--- config.mk ---
export PLATFORM = ihp-sg13g2
export DESIGN_NAME = fetch_queue_unit
export DESIGN_NICKNAME = d
export VERILOG_FILES = /design/src/rtl/fetch_queue_unit_pkg.sv /design/src/rtl/fetch_entry_queue.sv /design/src/rtl/fetch_queue_unit.sv
export SDC_FILE = /design/constraint.sdc
export NUM_CORES = 2
export LEC_CHECK = 0
export ABC_CLOCK_PERIOD_IN_PS = 1400
export BUFFER_PORTS_ARGS = -buffer_cell sg13g2_buf_2
export CAP_MARGIN = 20
export CORE_UTILIZATION = 50
export CTS_BUF_LIST = sg13g2_buf_16
export DETAILED_ROUTE_END_ITERATION = 16
export GPL_ROUTABILITY_DRIVEN = 0
export PLACE_DENSITY = 0.83
export RECOVER_POWER = 50
export SLEW_MARGIN = 20
export SYNTH_ARGS = -nofsm -noshare
export SYNTH_HDL_FRONTEND = slang
export SYNTH_SLANG_ARGS = --single-unit
export TNS_END_PERCENT = 5
--- constraint.sdc ---
create_clock -name clk -period 1.4 [get_ports clk]
set_input_delay 0.21 -clock clk [delete_from_list [all_inputs] [get_ports clk]]
set_output_delay 0.21 -clock clk [all_outputs]
set_load 0.05 [all_outputs]
--- src/rtl/fetch_queue_unit_pkg.sv ---
// Shared fetch types: FSM states, queue entry layout and the kseg address check
// (also used by the LSU).
package fetch_queue_unit_pkg;

  typedef enum logic [1:0] {
    S_FETCH = 2'd0,
    S_WAIT  = 2'd1,
    S_STALL = 2'd2,
    S_HALT  = 2'd3
  } fetch_state_t;

  typedef struct packed {
    logic [31:0] pc;
    logic [31:0] instr;
    logic        adel;
    logic        irq;
  } fetch_entry_t;

  // Misaligned, or outside kseg0/kseg1 (0x8xxxxxxx..0xbxxxxxxx).
  function automatic logic kseg_addr_bad(input logic [31:0] addr);
    return (addr[1:0] != 2'b00) || (addr[31:28] < 4'h8) || (addr[31:28] > 4'hb);
  endfunction

endpackage

--- src/rtl/fetch_entry_queue.sv ---
// Circular entry buffer: up to PUSH_W writes and up to POP_W reads per cycle.
// Occupancy is tracked with a count, so full and empty never alias.
module fetch_entry_queue
  import fetch_queue_unit_pkg::*;
#(
  parameter int unsigned DEPTH  = 8,
  parameter int unsigned PUSH_W = 2,
  parameter int unsigned POP_W  = 2,
  localparam int unsigned AW = $clog2(DEPTH),
  localparam int unsigned CW = $clog2(DEPTH + 1),
  localparam int unsigned PW = $clog2(PUSH_W + 1)
) (
  input  logic                      clk,
  input  logic                      resetn,
  input  logic                      i_flush,
  input  logic [PW-1:0]             i_push_n,
  input  fetch_entry_t [PUSH_W-1:0] i_push_data,
  input  logic                      i_pop,
  output logic [POP_W-1:0]          o_valid,
  output fetch_entry_t [POP_W-1:0]  o_data,
  output logic [CW-1:0]             o_free,
  output logic [CW-1:0]             o_pop_n
);

  fetch_entry_t  r_mem [DEPTH];
  logic [AW-1:0] r_head;
  logic [AW-1:0] r_tail;
  logic [CW-1:0] r_count;
  logic [CW-1:0] w_pop_n;

  always_comb begin
    w_pop_n = '0;
    if (i_pop) w_pop_n = (r_count < CW'(POP_W)) ? r_count : CW'(POP_W);
  end

  always_ff @(posedge clk) begin
    for (int unsigned i = 0; i < PUSH_W; i++) begin
      if (resetn && !i_flush && (PW'(i) < i_push_n))
        r_mem[r_tail + AW'(i)] <= i_push_data[i];
    end
  end

  always_ff @(posedge clk) begin
    if (!resetn || i_flush) begin
      r_head  <= '0;
      r_tail  <= '0;
      r_count <= '0;
    end else begin
      r_tail  <= r_tail + AW'(i_push_n);
      r_head  <= r_head + AW'(w_pop_n);
      r_count <= r_count + CW'(i_push_n) - w_pop_n;
    end
  end

  always_comb begin
    o_valid = '0;
    o_data  = '0;
    for (int unsigned k = 0; k < POP_W; k++) begin
      o_valid[k] = (CW'(k) < r_count);
      o_data[k]  = r_mem[r_head + AW'(k)];
    end
  end

  assign o_free  = CW'(DEPTH) - r_count;
  assign o_pop_n = w_pop_n;

  a_no_overflow: assert property (@(posedge clk)
    (resetn && !i_flush) |-> (CW'(i_push_n) <= o_free));

endmodule

--- src/rtl/fetch_queue_unit.sv ---
// Fetch stage: issues one outstanding ibus request at a time into a circular
// instruction queue and presents up to ISSUE_WIDTH entries per cycle to decode.
module fetch_queue_unit
  import fetch_queue_unit_pkg::*;
#(
  parameter int unsigned FETCH_WIDTH = 2,
  parameter int unsigned ISSUE_WIDTH = 2,
  parameter int unsigned QUEUE_DEPTH = 8,
  parameter logic [31:0] RESET_PC    = 32'hbfc00000,
  localparam int unsigned CNT_W = $clog2(FETCH_WIDTH + 1)
) (
  input  logic                        clk,
  input  logic                        resetn,
  input  logic                        redirect_valid,
  input  logic [31:0]                 redirect_pc,
  input  logic                        irq_pending,
  output logic                        ireq_valid,
  output logic [31:0]                 ireq_addr,
  input  logic                        iresp_addr_ok,
  input  logic                        iresp_data_ok,
  input  logic [CNT_W-1:0]            iresp_count,
  input  logic [32*FETCH_WIDTH-1:0]   iresp_data,
  output logic [ISSUE_WIDTH-1:0]      out_valid,
  output logic [32*ISSUE_WIDTH-1:0]   out_pc,
  output logic [32*ISSUE_WIDTH-1:0]   out_instr,
  output logic [ISSUE_WIDTH-1:0]      out_adel,
  output logic [ISSUE_WIDTH-1:0]      out_irq,
  input  logic                        deq_ready
);

  localparam int unsigned CW = $clog2(QUEUE_DEPTH + 1);

  fetch_state_t r_state, w_state_nxt;
  logic [31:0]  r_pc, w_pc_nxt;
  logic         r_discard, w_discard_nxt;

  logic [CNT_W-1:0]               w_push_n;
  fetch_entry_t [FETCH_WIDTH-1:0] w_push_data;
  fetch_entry_t [ISSUE_WIDTH-1:0] w_q_data;
  logic [ISSUE_WIDTH-1:0]         w_q_valid;
  logic [CW-1:0]                  w_free, w_pop_n, w_free_pop;
  logic w_addr_bad, w_req, w_acc, w_pop, w_stall_after_rsp;

  assign w_addr_bad = kseg_addr_bad(r_pc);
  assign w_req      = resetn && (r_state == S_FETCH) && !w_addr_bad;
  assign w_acc      = w_req && iresp_addr_ok;
  assign w_pop      = deq_ready && !redirect_valid;
  // Free slots after this cycle's pop; stall if a response push leaves < FETCH_WIDTH.
  assign w_free_pop        = w_free + w_pop_n;
  assign w_stall_after_rsp = (w_free_pop < CW'(FETCH_WIDTH) + CW'(iresp_count));

  always_comb begin
    w_push_data = '0;
    for (int unsigned i = 0; i < FETCH_WIDTH; i++) begin
      w_push_data[i].pc    = r_pc + 32'(4 * i);
      w_push_data[i].instr = iresp_data[32*i +: 32];
      w_push_data[i].adel  = 1'b0;
      w_push_data[i].irq   = irq_pending;
    end
    if (w_addr_bad) begin
      w_push_data[0].instr = '0;
      w_push_data[0].adel  = 1'b1;
    end
  end

  fetch_entry_queue #(
    .DEPTH  (QUEUE_DEPTH),
    .PUSH_W (FETCH_WIDTH),
    .POP_W  (ISSUE_WIDTH)
  ) u_queue (
    .clk         (clk),
    .resetn      (resetn),
    .i_flush     (redirect_valid),
    .i_push_n    (w_push_n),
    .i_push_data (w_push_data),
    .i_pop       (w_pop),
    .o_valid     (w_q_valid),
    .o_data      (w_q_data),
    .o_free      (w_free),
    .o_pop_n     (w_pop_n)
  );

  always_ff @(posedge clk) begin
    if (!resetn) r_state <= S_FETCH;
    else         r_state <= w_state_nxt;
  end

  always_ff @(posedge clk) begin
    if (!resetn) begin
      r_pc      <= RESET_PC;
      r_discard <= 1'b0;
    end else begin
      r_pc      <= w_pc_nxt;
      r_discard <= w_discard_nxt;
    end
  end

  always_comb begin
    w_state_nxt   = r_state;
    w_pc_nxt      = r_pc;
    w_discard_nxt = r_discard;
    w_push_n      = '0;
    if (redirect_valid) begin
      // An accepted request whose data has not yet returned must be drained.
      w_pc_nxt      = redirect_pc;
      w_state_nxt   = S_FETCH;
      w_discard_nxt = 1'b0;
      if (((r_state == S_FETCH) && w_acc && !iresp_data_ok) ||
          ((r_state == S_WAIT) && !iresp_data_ok)) begin
        w_state_nxt   = S_WAIT;
        w_discard_nxt = 1'b1;
      end
    end else begin
      case (r_state)
        S_FETCH: begin
          if (w_addr_bad) begin
            w_push_n    = CNT_W'(1);
            w_state_nxt = S_HALT;
          end else if (w_acc && iresp_data_ok) begin
            w_push_n    = iresp_count;
            w_pc_nxt    = r_pc + (32'(iresp_count) << 2);
            w_state_nxt = w_stall_after_rsp ? S_STALL : S_FETCH;
          end else if (w_acc) begin
            w_state_nxt = S_WAIT;
          end
        end
        S_WAIT: begin
          if (iresp_data_ok) begin
            if (r_discard) begin
              w_discard_nxt = 1'b0;
              w_state_nxt   = S_FETCH;
            end else begin
              w_push_n    = iresp_count;
              w_pc_nxt    = r_pc + (32'(iresp_count) << 2);
              w_state_nxt = w_stall_after_rsp ? S_STALL : S_FETCH;
            end
          end
        end
        S_STALL: if (w_free_pop >= CW'(FETCH_WIDTH)) w_state_nxt = S_FETCH;
        S_HALT:  w_state_nxt = S_HALT;
      endcase
    end
  end

  always_comb begin
    ireq_valid = w_req;
    ireq_addr  = resetn ? r_pc : '0;
    out_valid  = '0;
    out_pc     = '0;
    out_instr  = '0;
    out_adel   = '0;
    out_irq    = '0;
    if (resetn) begin
      for (int unsigned k = 0; k < ISSUE_WIDTH; k++) begin
        out_valid[k]        = w_q_valid[k] && !redirect_valid;
        out_pc[32*k +: 32]    = w_q_data[k].pc;
        out_instr[32*k +: 32] = w_q_data[k].instr;
        out_adel[k]         = w_q_data[k].adel;
        out_irq[k]          = w_q_data[k].irq;
      end
    end
  end

endmodule

==> out/metrics.yaml <==
route:
  via_per_inst: 7.890
  dr_wl_metal4_mm: 45.50
  dr_wl_metal3_mm: 93.31
  ant_nets: 0
  first_iter_violations: 5813
  drc: 0
  metal2_length_mm: 97.08
  vias: 41220
  wl_mm: 238.5
  dr.pass1.iters: 5
  wl_per_cell_um: 45.65
clocking:
  clock-sinks: 573
  ctsHtreeMaxLevel: 4
  clk_latency_ps: 350
  cts_tree: "built"
  clk_pin_slew_ps: 30
  cts_root_buffer: "buf_16"
  max-clock-path-buffers: 3
  cts_made_buffers: 89
synth:
  ys.flop_type: "dfrbpq_1"
  syn-cell-area_um2: 65200
  yosysTopAreaCell: "dfrbpq_1"
  synth.top_cells.by_count: "978 x nand2_1, 573 x dfrbpq_1, 537 x a22oi_1, 320 x buf_1, 282 x o21ai_1"
  yosys.cell_count.top_type: "nand2_1"
  yosysUniqueCellTypes: 36
  synth_top_area_share_pct: 43.07
  avgSynthCellArea_um2: 16.79
  synth_cells: 3884
  synth_seq_cells: 573
  ys_seq_area_share_pct: 43.07
  ys_warn_count: 1
  synth_area_leaders: "dfrbpq_1 43%, mux4_1 13%, nand2_1 11%"
sta:
  fin_ws_ps: -586.4
  fmax_mhz: 503.4
  min_period_ps: 1986
  max-slew-margin-rel_pct: 74.03
  setup_viol: 709
  drv_fanout: 1
  slew_violations: 0
  hold_viol: 0
  rsz0062_at_grt: "true"
  timing.final.crit_share_pct: 141.9
  fin_skew_ps: 10.94
  tightest_slew_ps: 651.2
grt:
  grt_pass1_wl_mm: 300.8
  grt_overflow: 0
  antenna_found_initial: 0
  grt_max_degree: 17
  grt_pass1_vias: 36270
  grt_usage_pct: 16.56
min_path:
  holdCritPathClass: "input pin to flop"
final_layout:
  n_fill_cell: 4948
  n_antenna_cell: 0
  nNetsFinal: 5323
  regArea_um2: 28080
  drive_gt1_share_pct: 22.97
  multi_input_area_um2: 32530
  syn_to_final_growth_pct: 35.54
  stdcell_area_um2: 88370
setup_path:
  worstPathMaxFanout: 7
  crit_slowest_cell: "dfrbpq_2"
  path_buf_inv: 5
  critical_path.top_delay_family: "buffers and inverters"
  cp_data_arrival_time_ps: 1780
  start_kind: "flop"
  crit_path_cell_trace: "buf_1 -> nand3_1 -> buf_2 -> buf_8 -> buf_8 -> o21ai_1 -> nand2_2 -> o21ai_1 -> nor2_1 -> buf_4"
  crit_type: "flop to output pin"
  cp.required_ps: 1190
  critPathMaxStageDelay_ps: 260
  end_kind: "output pin"
place:
  port-buffer-count: 271
  hpwl_mm: 141.3
  place_area_um2: 78540
floorplan:
  dieArea_um2: 156900
  coreArea_um2: 129400
  start_util_pct: 50.37
  die_width_um: 396.1
  core.rowCount: 95
  tap_cells: 0
  die_h_um: 396.1
  io_pins: 272
outcome:
  outcome: "finished, violations left"
  violations: "fanout limit, setup timing"
run:
  cap_violations: 0
pwr:
  finalPower_w: 0.04982
  ir_drop_v: 0.01787
  power_density_nw_per_um2: 563.8
  leakage_nw: 3572
area by class of cell:
| class | count | area share [%] |
|---|---|---|
| Multi-Input combinational cell | 2751 | 36.82 |
| Sequential cell | 573 | 31.77 |
| Timing Repair Buffer | 1217 | 21.63 |
| Clock buffer | 97 | 4.979 |
| Tie cell | 573 | 4.706 |
| Inverter | 13 | 0.08418 |
| Clock inverter | 1 | 0.01232 |
repair_timing:
action | 4_1_cts | 5_1_grt
hold buffers | 0 | 1
setup buffers | 5 | 21
setup endpoints to repair | 709 | 715
gates resized for setup | 446 | 330
pin swaps | 68 | 108
hold endpoints to repair | 0 | 1
routing by layer:
| layer | GRT usage (%) | share of wire (%) | vias up |
|---|---|---|---|
| Metal5 | 0.2843 | 1.1 | - |
| Metal4 | 3.302 | 19 | 345 |
| Metal3 | 24.36 | 39 | 5166 |
| Metal2 | 40.08 | 41 | 19130 |
| Metal1 | - | - | 16580 |
cells in the final DEF (no fill, tap or decap), types with 3 or more instances in the layout:
cell	count
nand2_1	890
tiehi	573
dfrbpq_1	569
a22oi_1	537
buf_8	382
buf_1	359
buf_2	283
o21ai_1	282
mux4_1	215
buf_16	166
buf_4	123
nand2b_1	111
a21oi_2	93
and2_1	91
nand2_2	88
mux2_1	76
a21oi_1	74
nor2_1	50
nor2_2	38
xor2_1	30
xnor2_1	29
nand3_1	24
a221oi_1	18
nor3_1	17
nand4_1	16
or2_1	14
inv_1	11
a21o_1	11
nor2b_1	7
and3_1	7
nand2b_2	6
and2_2	4
nand3b_1	4
dfrbpq_2	4
nor2b_2	3
or3_1	3
and4_1	3
or2_2	3
nor4_1	3
final timing paths:
path / start / endpoint / slack (ps) / depth (start not counted)
hold / removal: redirect_pc[25] / r_pc[25] / 60 / 3
setup / recovery: u_queue.r_head[1] / out_instr[47] / -590 / 10
hold reg to reg: u_queue.r_mem[2][62] / u_queue.r_mem[2][62] / 300 / 2
setup reg to reg: r_state[0] / u_queue.r_mem[4][55] / -460 / 10
report_power, final:
group / total (W) / internal (W) / switching (W)
clock network: 0.0157 / 0.0101 / 0.00561
logic: 0.00851 / 0.00359 / 0.00491
registers: 0.0256 / 0.0244 / 0.00121
flip-flops by register name, summed over array words and instances, names as in the netlist:
signal           cells
u_queue.r_count      4
u_queue.r_tail       3
u_queue.r_mem      528
r_discard            1
r_pc                32
u_queue.r_head       3
r_state              2
worst min-delay path, delay by kind of cell:
family          cells  cell delay [ps]
simple gates        1               40
buf+inv             1               50
compound gates      1               40
stage by stage:
step | hold slack [ps] | setup TNS, ps | instances | setup WS (ps) | utilization (%)
finish | 58.37 | -165810 | 5225 | -586.4 | 68.27
global route | 4.246 | -219450 | 5225 | -674.8 | 68.27
CTS | 5.897 | -113360 | 5206 | -462.3 | 66.28
detailed placement | 285.7 | -144020 | 5103 | -363.4 | 60.68
global placement | 279.3 | -117190 | 5102 | -333.8 | 60.67
floorplan | 268.0 | -35770 | 4456 | -117.8 | -
cell families after synthesis:
| kind of cell | after synthesis | share of synthesized area [%] |
|---|---|---|
| multiplexers | 291 | 14.68 |
| XOR/XNOR | 59 | 1.314 |
| AO/OA/AOI/OAI | 1017 | 15.91 |
| buffers and inverters | 559 | 8.512 |
| flip-flops | 573 | 43.07 |
| other | 1 | 0.01113 |
| AND/OR/NAND/NOR | 1384 | 16.50 |
Power figures use the tool's default switching activity.
